--- src/rtl/uart_rx.sv ---
`default_nettype none
// ============================================================================
// Module      : uart_rx
// Description : 8N1 UART receiver. Mid-bit sampling, one-cycle valid and
//               framing-error strobes, stuck-low line recovery.
// Revision    : 1.0 - initial release
// ============================================================================
module uart_rx #(
    parameter int CLKS_PER_BIT = 16,
    parameter int CNT_W        = 16
) (
    input  logic       clk,
    input  logic       rst,
    input  logic       rx_in,
    output logic [7:0] data_out,
    output logic       data_valid,
    output logic       frame_err,
    output logic       busy
);

    localparam logic [CNT_W-1:0] c_half_last = CNT_W'(CLKS_PER_BIT / 2 - 1);
    localparam logic [CNT_W-1:0] c_bit_last  = CNT_W'(CLKS_PER_BIT - 1);

    typedef enum logic [2:0] {
        S_IDLE      = 3'd0,
        S_START     = 3'd1,
        S_DATA      = 3'd2,
        S_STOP      = 3'd3,
        S_WAIT_IDLE = 3'd4
    } state_t;

    state_t           r_state;
    logic [CNT_W-1:0] r_cnt;
    logic [3:0]       r_bit_idx;
    logic [7:0]       r_shift;
    logic [1:0]       r_sync;
    logic [7:0]       r_data_out;
    logic             r_data_valid;
    logic             r_frame_err;
    logic             r_busy;
    logic             w_rx_s;

    assign w_rx_s     = r_sync[1];
    assign data_out   = r_data_out;
    assign data_valid = r_data_valid;
    assign frame_err  = r_frame_err;
    assign busy       = r_busy;

    always_ff @(posedge clk) begin
        if (rst) begin
            r_state      <= S_IDLE;
            r_cnt        <= '0;
            r_bit_idx    <= 4'd0;
            r_shift      <= 8'h00;
            r_sync       <= 2'b11;
            r_data_out   <= 8'h00;
            r_data_valid <= 1'b0;
            r_frame_err  <= 1'b0;
            r_busy       <= 1'b0;
        end else begin
            r_sync       <= {r_sync[0], rx_in};
            r_data_valid <= 1'b0;
            r_frame_err  <= 1'b0;
            case (r_state)
                S_IDLE: begin
                    r_cnt     <= '0;
                    r_bit_idx <= 4'd0;
                    if (!w_rx_s) begin
                        r_state <= S_START;
                        r_busy  <= 1'b1;
                    end
                end
                S_START: begin
                    if (r_cnt == c_half_last) begin
                        r_cnt <= '0;
                        // A start bit that is high again at mid-bit was a glitch
                        if (!w_rx_s) begin
                            r_state   <= S_DATA;
                            r_bit_idx <= 4'd0;
                        end else begin
                            r_state <= S_IDLE;
                            r_busy  <= 1'b0;
                        end
                    end else begin
                        r_cnt <= r_cnt + 1'b1;
                    end
                end
                S_DATA: begin
                    if (r_cnt == c_bit_last) begin
                        r_cnt     <= '0;
                        r_shift   <= {w_rx_s, r_shift[7:1]};
                        r_bit_idx <= r_bit_idx + 4'd1;
                        if (r_bit_idx == 4'd7) begin
                            r_state <= S_STOP;
                        end
                    end else begin
                        r_cnt <= r_cnt + 1'b1;
                    end
                end
                S_STOP: begin
                    if (r_cnt == c_bit_last) begin
                        r_cnt <= '0;
                        // Leaving at the stop midpoint lets a zero-gap start edge be caught
                        if (w_rx_s) begin
                            r_data_out   <= r_shift;
                            r_data_valid <= 1'b1;
                            r_state      <= S_IDLE;
                            r_busy       <= 1'b0;
                        end else begin
                            r_frame_err <= 1'b1;
                            r_state     <= S_WAIT_IDLE;
                        end
                    end else begin
                        r_cnt <= r_cnt + 1'b1;
                    end
                end
                S_WAIT_IDLE: begin
                    r_cnt <= '0;
                    if (w_rx_s) begin
                        r_state <= S_IDLE;
                        r_busy  <= 1'b0;
                    end
                end
                default: begin
                    r_state <= S_IDLE;
                    r_cnt   <= '0;
                    r_busy  <= 1'b0;
                end
            endcase
        end
    end

endmodule
`default_nettype wire

--- config.mk ---
export PLATFORM = ihp-sg13g2
export DESIGN_NAME = uart_rx
export DESIGN_NICKNAME = d
export VERILOG_FILES = /design/src/rtl/uart_rx.sv
export SDC_FILE = /design/constraint.sdc
export NUM_CORES = 1
export LEC_CHECK = 0
export ABC_AREA = 1
export BUFFER_PORTS_ARGS = -buffer_cell sg13g2_buf_2
export CORE_AREA = 18 18 99 102
export DETAILED_ROUTE_END_ITERATION = 16
export DIE_AREA = 0 0 117 120
export PLACE_DENSITY = 0.78
export SLEW_MARGIN = 20
export SYNTH_ARGS = -nofsm -noshare
export SYNTH_HDL_FRONTEND = slang
export SYNTH_SLANG_ARGS = --single-unit
export TNS_END_PERCENT = 20
--- constraint.sdc ---
create_clock -name clk -period 1.8 [get_ports clk]
set_input_delay 0.36 -clock clk [delete_from_list [all_inputs] [get_ports clk]]
set_output_delay 0.36 -clock clk [all_outputs]
set_load 0.03 [all_outputs]
==> run summary, run 1 <==
The run finished with clean final reports. Time the final worst path needs with I/O delays and setup: 1.56 ns. The buffer type at the clock tree root was buf_4. The max-slew headroom at the worst pin came out at 0.870. The die is 120 um tall.

For the sequential fraction of the synthesis area, the log shows 0.583. Post-CTS timing repair inserted 0 buffers for setup. TritonCTS built the clock tree. The vias per cell is 5.23.

Proportion of power drawn by the clock network: 0.194. The clock-pin slew reported for the worst setup and hold paths after clock tree synthesis came out at 0.04 ns. The final cycle utilization of the critical path came out at 0.865. The first global-routing pass estimated 8.87 mm of wire. Hold is met by 0.282 ns. The total power divided by cell area was 476 mW/mm^2; the number of hold buffers added after CTS was 0. The area growth from synthesis to layout came out at 16.6%.

The tree built by TritonCTS fans out to 44 sinks. The final antenna diode count was 0; the overall routed net length was 5.17 mm. The tightest min-delay check is of the register to register type. Dividing the detail-routed wire length by the instance count gives 17.0 um.

Across all layers, the routed design uses 1,591 vias. For the part of the power in registers, the log shows 0.679. Setup repair after global routing left no endpoint under its margin. For the combinational group share of total power, the log shows 0.127. The final weighted congestion of routability-driven global placement was 0.466. The startpoint identified for the worst hold timing path is r_sync[0].

The count of nets left with antenna violations once routing finished came out at 0. The die covers 0.0140 mm^2. For the total of cells resized after clock tree synthesis, the log shows 0. The die outline width works out to 117 um.

The number of DRC violations after detailed-routing iteration 0 is 61. The via count of the first global-routing pass was 1,651. Synthesis produced a netlist whose cell count is 231. The portion of synthesized cell area occupied by the leading cell type was 0.583; the mapped cell area was 0.00369 mm^2. Row count: 21. Counting cells, the worst reg-to-reg path comes to 9.

The worst setup path is of the register to register kind. The internal power of the cells totals 1.64 mW. The run gives 4 as the iteration count of the initial detailed-routing pass.

The transition time at the pin with the least slew margin is 0.325 ns. The H-tree depth came out at 3. The endpoint identified for the worst register-to-register timing path is r_cnt[15]. The number of max-fanout violations in the final report was 0; the synthesis-stage register bit count was 44. The total area inside the core boundary comes to 0.00640 mm^2.

Net switching share of the total power: 0.198. The worst hold path terminates at r_sync[1]. Number of distinct library cell variants in the gate-level netlist after synthesis: 21. The share of final-layout standard cells stronger than drive strength 1 is 0.0987.

For the max-slew violation count, the log shows 0. The run gives 1 as the count of synthesis-stage warnings from yosys. Entering global routing, the biggest net connects 9 pins. The worst endpoint data arrival time is 1.68 ns, and the HPWL after detailed placement is 3.92 mm.

Setup violations remaining at the end of the flow were counted as 0. The peak fanout along the critical path came out at 6. For the maximum clock frequency, the log shows 643 MHz. TritonCTS created 9 clock buffers. The run gives 2 as the maximum count of clock buffers along a single path.

Worst hold path stage count: 1. Setup slack closes at 0.244 ns. The number of hold violations in the final report is 0. For the worst-skew pair, the clock arrives at the later sink with an insertion delay of 0.23 ns. The total overflow left after global routing is 0. In this run the critical register-to-register path is launched from r_cnt[0]. The largest area contributor in the netlist is dfrbpq_1. The inserted tap cell count is 0, and the data required time of the critical path is 1.92 ns. After detailed routing, the number of remaining DRC violations is 0. In this run the tool buffered the top-level ports with 13 buffer cells.

The run gives 143 nW as the cell leakage power. For this run, the leading register cell type out of synthesis is dfrbpq_1. The total power consumption of the routed design was 2.05 mW; the mean instance size in the synthesized netlist was 16.0 um^2.

The tool flagged a number of max-cap violations equal to 0. Setup TNS: 0 ns. Across the VDD grid, the largest voltage drop is 8.82 mV. The net count of the finished layout is 305.

The type of element capturing the critical path is a register. The final clock skew is 0.00515 ns. The worst setup path is launched from a register. For the number of antenna violations at the first check in global routing, the log shows 0.

The logs give 0.0573 for the global-route usage over all layers and 0.24 ns for the register-to-register path setup slack. Initial cell density of the core: 0.577. By area the synthesized netlist is led by dfrbpq_1 (58%), a21oi_1 (6.9%), nor2_1 (6.1%). Summed over all nets, the switching power comes to 405 uW.

At the placement stage, the worst setup path has a slack of 0.257 ns. In this run the count of I/O pins placed on the die edge is 14.
## through the flow
| step | std cells | util | area (um^2) |
|---|---|---|---|
| final | 304 | 0.673 | 4310 |
| after global routing | 304 | 0.673 | 4310 |
| after CTS | 304 | 0.673 | 4310 |
| after detailed placement | 291 | 0.649 | 4150 |
| after global placement | 291 | 0.649 | 4150 |
| after floorplan | 274 | - | 4010 |
## layout make-up
class                           count  area, um^2
Multi-Input combinational cell    148        1320
Clock buffer                        9         131
Fill cell                         338        2100
Timing Repair Buffer               21         176
Inverter                           34         185
Clock inverter                      4        21.8
Sequential cell                    44        2160
Tie cell                           44         319
## worst max-delay path, cell delays in order (launching register included)
cell,delay (ns)
dfrbpq_1,0.20
nand2_2,0.07
nor3_2,0.17
nand4_1,0.21
nor3_2,0.16
nand4_1,0.21
nor3_2,0.19
nand3_1,0.13
nand2_1,0.08
nor2b_2,0.03
## per-layer routing
metal,up-vias,wire [um],GRT usage
Metal2,666,2860,0.151
Metal5,-,0,0
Metal3,27,2190,0.0875
Metal1,898,-,-
Metal4,0,123,0
## sequential cells by signal, indices dropped and copies added, names as in the netlist
name and cells:
data_out 8, r_sync 2, r_shift 8, frame_err 1, busy 1, r_bit_idx 4
data_valid 1, r_state 3, r_cnt 16
## worst max-delay path by stage
stage	start	end	cells after the start
floorplan	r_cnt[0]	r_cnt[15]	9
global placement	r_cnt[0]	r_cnt[15]	9
detailed placement	r_cnt[0]	r_cnt[15]	9
CTS	r_cnt[3]	r_cnt[15]	9
global route	r_cnt[0]	r_cnt[15]	9
finish	r_cnt[0]	r_cnt[15]	9
## cells by family after synthesis
logic type / share of synthesized area
other: 0.00196
and+or+nand+nor: 0.226
AOI/OAI and AO/OA: 0.127
buffers and inverters: 0.0580
xor gates and xnor gates: 0.00393
DFF: 0.583
## layout by cell type, fill, tap and decap left out
cell type,Yosys,final
a21oi_1,28,28
a221oi_1,1,1
and2_1,3,3
buf_1,4,8
buf_2,0,13
buf_4,0,9
dfrbpq_1,44,44
inv_1,34,38
nand2_1,17,17
nand2_2,2,2
nand2b_1,4,4
nand3_1,8,8
nand4_1,2,2
nor2_1,31,31
nor2_2,1,1
nor2b_1,3,3
nor2b_2,1,1
nor3_1,15,15
nor3_2,4,4
nor4_1,5,5
o21ai_1,22,22
tiehi,1,44
xnor2_1,1,1
## power by group through the flow
stage	logic, mW	registers [mW]	clock network (mW)
6_report	0.260	1.39	0.398
5_1_grt	0.299	1.39	0.449
4_1_cts	0.257	1.39	0.413
3_5_place_dp	0.257	1.41	0
3_3_place_gp	0.253	1.41	0
2_1_floorplan	0.187	1.41	0
## cell usage after synthesis (2+ instances only)
| cell type | n |
|---|---|
| nor3_1 | 15 |
| nand2_2 | 2 |
| nand2b_1 | 4 |
| nor2b_1 | 3 |
| a21oi_1 | 28 |
| and2_1 | 3 |
| o21ai_1 | 22 |
| nor3_2 | 4 |
| dfrbpq_1 | 44 |
| buf_1 | 4 |
| nand2_1 | 17 |
| nand4_1 | 2 |
| nor4_1 | 5 |
| inv_1 | 34 |
| nor2_1 | 31 |
| nand3_1 | 8 |
Power figures use the tool's default switching activity.
==> inputs of run 2 (changes only) <==
--- a/config.mk
+++ b/config.mk
@@ -5,11 +5,10 @@
 export SDC_FILE = /design/constraint.sdc
 export NUM_CORES = 1
 export LEC_CHECK = 0
-export ABC_AREA = 1
 export BUFFER_PORTS_ARGS = -buffer_cell sg13g2_buf_2
-export CORE_AREA = 18 18 99 102
+export CORE_AREA = 18 18 127 87
 export DETAILED_ROUTE_END_ITERATION = 16
-export DIE_AREA = 0 0 117 120
+export DIE_AREA = 0 0 145 105
 export PLACE_DENSITY = 0.78
 export SLEW_MARGIN = 20
 export SYNTH_ARGS = -nofsm -noshare
==> run 2 against run 1 <==
Compared with the run above:
- first-iteration DRC count up 70%
- critical endpoint is now data_out[7]
- non-clock buffer count rose by 3
- utilization decreased by 4.4 points
- area after synthesis is 12% higher
- sequential power about the same
- worst hold slack improved by 0.013 ns
- synthesized cell count grew 4.3%
- global-route usage hardly changed
- clock power up 2%
- highest routed layer is now Metal5
==> run summary, run 2 <==
The run finished with clean final reports. The critical-path cell with the highest stage delay was and4_1. The run gives 0.295 ns as the worst slack on hold paths. Launch point of the worst reg-to-reg path: r_cnt[3]. For this block, the via count after detailed routing is 1,747.

Number of hold violations in the final report: 0. The cell leakage power was 189 nW. The number of DRC violations after detailed-routing iteration 0 was 104. The critical path start-end classification is register to register.

Worst slack at placement: 0.380 ns. In the layout the commonest cells are dfrbpq_1 (44), tiehi (44), nand2_1 (37). The floorplan step defined a core boundary enclosing 0.00738 mm^2. The total power divided by cell area is 434 mW/mm^2.

The tools report the initial cell density of the core as 0.559. Across the VDD grid, the largest voltage drop is 5.51 mV. The final clock skew is 0.00438 ns. The run gives 0.359 ns as the worst setup margin.

After technology mapping, the gate count stands at 241. Ranked by total cell area, the synthesized netlist is headed by dfrbpq_1 (52%), nand2_1 (6.5%), nor2_1 (4.4%). Once layout is complete, the cells apart from fillers number 308. The global-route layer with the greatest usage was Metal2. The run gives 0.0576 as the global-route usage over all layers. The transition time at the pin with the least slew margin is 0.288 ns, and the final-stage net count is 309. The logs give 0 for the final number of setup-violating endpoints and 44 for the clock sink count. In this run the deepest clock path goes through 2 buffers.

For the max-slew violation count, the log shows 0. The clock-pin slew reported for the worst setup and hold paths after clock tree synthesis was 0.05 ns. dfrbpq_1 is the most common cell in the netlist. The run gives 0.122 as the Metal2 capacity usage during global routing.

The first global-routing pass estimated 9.82 mm of wire. The largest area contributor in the netlist is dfrbpq_1. In this run the post-CTS setup repair buffer count came out at 0.

The most numerous cell type found on the critical path is and4_1. By count the netlist is led by dfrbpq_1 (44), nand2_1 (37), nor2_1 (25). For this run, the top clock speed supported by timing is 694 MHz. The number of flip-flops under the largest register name is 16.

The floorplan die area came out at 0.0152 mm^2. The worst setup path is launched from a register. Inserted tap cell count: 0. The number of antenna diodes in the final layout is 0. The via count of the first global-routing pass came out at 1,785. For this run, design rule violations remaining after detail routing come to 0.

The largest single stage delay on the critical path is 0.36 ns. The total power consumption of the routed design was 2.02 mW; the number of max-cap violations was 0. The number of max-fanout violations in the final report was 0. Each instance of the synthesized netlist takes up on average 17.1 um^2. After detailed routing, the average wire length per cell comes to 19.5 um.

The die is 105 um tall. The floorplan step set the die width to 145 um. For the max-slew headroom at the worst pin, the log shows 0.885. Buffer type at the clock tree root: buf_4.

Input and output buffers added on the ports amount to 13. Ranked by flip-flop count, first place goes to r_cnt. In this run the most critical hold path is launched from rx_in.

The run gives 0.109 as the global routing usage on Metal3. Share of final-layout standard cells stronger than drive strength 1: 0.136. The portion of synthesized cell area occupied by the leading cell type is 0.522, and the data required time of the critical path is 1.90 ns. The min-delay analysis places its worst path in the category input pin to register. Data arrives at the worst endpoint at 1.55 ns. The critical path contains buffers and inverters numbering 0 combined. The peak fanout along the critical path works out to 8. After detailed routing, the number of vias per cell comes to 5.67.

The count of nets left with antenna violations once routing finished came out at 0. The pre-antenna-repair detailed-routing pass consisted of 4 iterations. The filler cells instantiated in the layout total 378. STA classifies the critical path endpoint as a register. In this run, CTS created clock tree buffers numbering 9. The sequential fraction of the synthesis area came out at 0.522.

The time the final worst path needs with I/O delays and setup came out at 1.44 ns. The run gives 0.23 ns as the insertion delay of the later-clocked pin in the worst-skew pair. For the number of distinct library cell variants in the gate-level netlist after synthesis, the log shows 32.

The pin count of the biggest net entering global routing came out at 9. Setup repair after global routing left no endpoint under its margin. The synthesized design contains 44 register bits.

In this run, post-CTS repair resized a total of 0 instances. The most critical setup path has its startpoint at r_cnt[3]. Among cell families on the critical path, the largest total delay comes from simple AND/OR/NAND/NOR gates. H-tree depth: 3. During I/O placement, the number of pins put on the boundary was 14. The most used flip-flop cell after synthesis is dfrbpq_1.

The logs give 0 for the sum of overflow across all layers after global routing and 0.36 ns for the register-to-register path setup slack. The row count was 18. The tools report the number of antenna violations at the first check in global routing as 0. Summed over all layers, the routed wires come to 6.00 mm. Detailed placement finished with a half-perimeter wire length of 4.65 mm. The setup TNS is 0 ns, and the count of synthesis-stage warnings from yosys is 1.

The tools report the Metal4 routing resource usage after global routing as 0. The critical path goes through and4_1, and4_1, and4_1, nand2_2, a21oi_2. The final cycle utilization of the critical path was 0.800; the post-placement cell count was 295. The cell area that synthesis handed to floorplanning was 0.00413 mm^2. The area growth from synthesis to layout is 12.4%, and the final weighted congestion of routability-driven global placement is 0.475.

The number of hold buffers added after CTS was 0. TritonCTS built the clock tree.
[run 2: final cells by class]
| class | count | area [um^2] | area share |
|---|---|---|---|
| sequential | 44 | 2160 | 0.465 |
| multi-input combinational | 175 | 1770 | 0.382 |
| tie | 44 | 319 | 0.0688 |
| timing repair buffer | 24 | 198 | 0.0426 |
| clock buffer | 9 | 131 | 0.0282 |
| inverter | 8 | 43.5 | 0.00939 |
| clock inverter | 4 | 21.8 | 0.00469 |
[run 2: worst register-to-register path, delay by kind of cell, from the launching register on]
family           cells  stage delay (ns)
AO/OA/AOI/OAI        1             0.07
flip-flops           1             0.22
AND/OR/NAND/NOR      4             1.01
[run 2: path summary, 6_finish.rpt]
check,endpoint,cells after the start
worst max-delay path,data_out[7],5
worst min-delay path,r_sync[0],2
worst max register to register,data_out[7],5
worst min register to register,r_sync[1],1
[run 2: power by group]
group	internal [mW]	switching, mW
sequential	1.36	0.0230
clock	0.190	0.215
combinational	0.0806	0.149
total	1.63	0.386
[run 2: kinds of logic (layout without fill, tap and decap cells)]
logic type,count (synthesis),after routing,share of synthesized area
flops,44,44,0.522
compound gates,36,36,0.0958
mux,3,3,0.0132
buf+inv,21,45,0.0466
simple gates,122,122,0.271
other cells,1,44,0.00176
xor+xnor,14,14,0.0493
[run 2: metal layers]
| layer | wire length, um | part of all wire | vias to the layer above |
|---|---|---|---|
| Metal1 | - | - | 943 |
| Metal2 | 2680 | 0.45 | 779 |
| Metal3 | 3220 | 0.54 | 23 |
| Metal4 | 89 | 0.015 | 2 |
| Metal5 | 8 | 0.0013 | - |
[run 2: per-stage QoR]
stage / area, um^2 / utilization
after floorplan: 4440 / -
after global placement: 4490 / 0.608
after detailed placement: 4490 / 0.608
after CTS: 4640 / 0.629
after global routing: 4640 / 0.629
final: 4640 / 0.629
==> inputs of run 3 (changes only) <==
--- a/config.mk
+++ b/config.mk
@@ -6,10 +6,10 @@
 export NUM_CORES = 1
 export LEC_CHECK = 0
 export BUFFER_PORTS_ARGS = -buffer_cell sg13g2_buf_2
-export CORE_AREA = 18 18 127 87
+export CORE_AREA = 18 18 132 90
 export DETAILED_ROUTE_END_ITERATION = 16
-export DIE_AREA = 0 0 145 105
-export PLACE_DENSITY = 0.78
+export DIE_AREA = 0 0 150 108
+export PLACE_DENSITY = 0.75
 export SLEW_MARGIN = 20
 export SYNTH_ARGS = -nofsm -noshare
 export SYNTH_HDL_FRONTEND = slang
==> constraint.sdc (replaced) <==
create_clock -name clk -period 1.3 [get_ports clk]
set_input_delay 0.26 -clock clk [delete_from_list [all_inputs] [get_ports clk]]
set_output_delay 0.26 -clock clk [all_outputs]
set_load 0.03 [all_outputs]
==> run 3 against run 2 <==
Compared with the run above:
- first-iteration DRC count fell by 3.8%
- critical path depth is 1 higher
- non-clock buffer count increased by 20
- cell count up 6.5%
- die area increased by 6.4%
- via count rose by 4.1%
- critical endpoint is now r_cnt[15]
- highest routed layer is now Metal4
- global-route usage increased by 0.085 points
- largest power group unchanged
- final area increased by 4.5%
- flip-flop and latch count unchanged
- largest cell class unchanged
- critical path type unchanged
- utilization is 0.25 points lower
- sequential power rose by 38%
==> run summary, run 3 (synthesis results as in run 2) <==
The library cells used most frequently in the layout, excluding fill and tap cells, are tiehi (44), dfrbpq_1 (41), nand2_1 (37). The clock-pin slew reported for the worst setup and hold paths after clock tree synthesis is 0.05 ns, and the max-slew violation count is 0. The number of hold violations in the final report is 0. Before antenna repair, the detailed router went through 4 iterations. STA puts the critical path data required time at 1.41 ns.

For the number of DRC violations after detailed-routing iteration 0, the log shows 100. The final cycle utilization of the critical path is 0.960, and the max-slew headroom at the worst pin is 0.901. The type of element capturing the critical path was a register.

The run gives 1,851 as the via count of the first global-routing pass. Transition time at the pin with the least slew margin: 0.248 ns. Net switching share of the total power: 0.195. Setup repair after global routing could not meet its margin everywhere.

In the routed design, unresolved DRC markers number 0. The net count of the finished layout is 329. The number of buffers inserted by port buffering came out at 13.

The cell that appears most often on the critical path is nand4_1. In this run the horizontal extent of the chip is 150 um. After detailed routing, the number of vias per cell comes to 5.54.

The floorplan die area is 0.0162 mm^2, and the initial cell density of the core is 0.533. The worst setup path is launched from a register. The internal power of the cells totals 2.26 mW.

For the worst setup margin, the log shows 0.0525 ns. Setup violations remaining at the end of the flow were counted as 0. The buffer type at the clock tree root is buf_4. On the worst path, the slowest cell contributes a delay of 0.25 ns. By startpoint and endpoint, the worst setup path is classified as register to register. The tools report the proportion of power drawn by the clock network as 0.203. The boundary pin count is 14. For the pin count of the biggest net entering global routing, the log shows 9. The area growth from synthesis to layout is 17.5%. Among all stages on the critical path, the largest delay is contributed by nor4_2.

For the number of max-fanout violations in the final report, the log shows 0. The placed instances occupy a cell area of 0.00464 mm^2. Prior to clock tree synthesis, the placed netlist has a worst setup slack of 0.0543 ns.

Counting every sink on the clock net gives 44. The finished cells cover 0.00485 mm^2. The critical path goes through buf_1, nand4_1, nor4_2, nand4_1, xor2_1, nor2_1.

The largest register by flop count is r_cnt. The run gives 0.678 as the part of the power in registers. The most common library cell in the layout ignoring fill and taps was tiehi. The run gives 4.95 mm as the HPWL after detailed placement. For this block, the routed nets add up to 6.56 mm of wire. The run gives 10.8 mm as the wire length of the first global-routing pass. The later pin in the worst-skew pair is clocked with a latency of 0.23 ns. The logs give 200 nW for the cell leakage power and 0 for the number of antenna violations at the first check in global routing. Dividing total power by cell area gives a power density of 580 mW/mm^2. The combinational group share of total power is 0.120. Row generation in the floorplan step produced 18 rows. The routed length per placed instance was 20.0 um. TritonCTS built the clock tree. Hold is met by 0.194 ns. For the worst setup path, the data arrival time is 1.35 ns. The number of antenna diodes in the final layout is 0. Adding up every negative setup slack in the final design gives 0 ns.

At the end of routability-driven placement, the weighted congestion stood at 0.467. In this run the power spent charging and discharging nets is 547 uW. The H-tree depth was 3; the time the final worst path needs with I/O delays and setup was 1.25 ns. The type of the tightest min-delay check is input pin to register. After floorplanning, the core was sized to cover 0.00774 mm^2. The peak fanout along the critical path works out to 4.

In this run the remaining antenna-violating nets after routing total 0. The final clock skew is 0.00420 ns. The register with the most flip-flops in the layout has 16 of them. Derived from the worst setup path, the maximum achievable clock frequency is 802 MHz.

The number of buffers created by CTS was 9. The final route contains 1,818 vias. In this design, the largest share of critical-path delay is due to simple AND/OR/NAND/NOR gates. The run finished with clean final reports. The logs give 0.0584 for the global-route usage over all layers and 0.626 for the utilization after layout. The logs give 0 for the number of max-cap violations and 4.09 mV for the worst IR drop on VDD.

The chip height came out at 108 um. The number of buffers and inverters on the critical path was 1. Buffers inserted to repair hold after CTS numbered 0.

Share of final-layout standard cells stronger than drive strength 1: 0.165. After global routing the overflow that remains totals 0. The inserted tap cell count is 0, and the maximum count of clock buffers along a single path is 2.
run 3: changes by cell type in the layout (fill, tap and decap cells not counted), sizes merged:
cell  delta
buf     +20
run 3: layer usage:
metal   vias up  track usage  part of all wire  wire length, um
Metal1      980            -                 -                -
Metal2      812        0.125              0.48             3160
Metal3       26        0.109              0.50             3290
Metal4        0            0             0.015              101
Metal5        -            0                 0                0
run 3: power by group through the flow:
stage	Clock [mW]	Combinational [mW]	Sequential, mW
5_1_grt	0.647	0.380	1.91
4_1_cts	0.587	0.332	1.90
3_3_place_gp	0	0.334	1.93
6_report	0.569	0.337	1.90
3_5_place_dp	0	0.331	1.93
2_1_floorplan	0	0.231	1.94
run 3: metrics by stage:
stage          power [mW]  instances
4_1_cts              2.82        323
6_report             2.81        328
3_5_place_dp         2.26        310
5_1_grt              2.93        328
2_1_floorplan        2.17        284
3_3_place_gp         2.26        310
run 3: final cells by class:
type                    instances  area, um^2
clock inverters                 4        21.8
clock buffers                   9         131
tie cells                      44         319
multi-input cells             175        1780
repair buffers                 44         390
flip-flops and latches         44        2160
inverters                       8        43.5
fillers                       404        2890
run 3: path summary, 6_finish.rpt:
path              cells after the start       from        end  slack, ns
hold reg to reg                       1  r_sync[0]  r_sync[1]       0.30
setup / recovery                      6   r_cnt[8]  r_cnt[15]       0.05
setup reg to reg                      6   r_cnt[8]  r_cnt[15]       0.05
hold / removal                        2      rx_in  r_sync[0]       0.19
run 3: timing repair:
action	CTS	global route
hold endpoints to repair	0	0
setup buffers	0	5
resized for setup	0	8
endpoints found under the setup margin	0	24
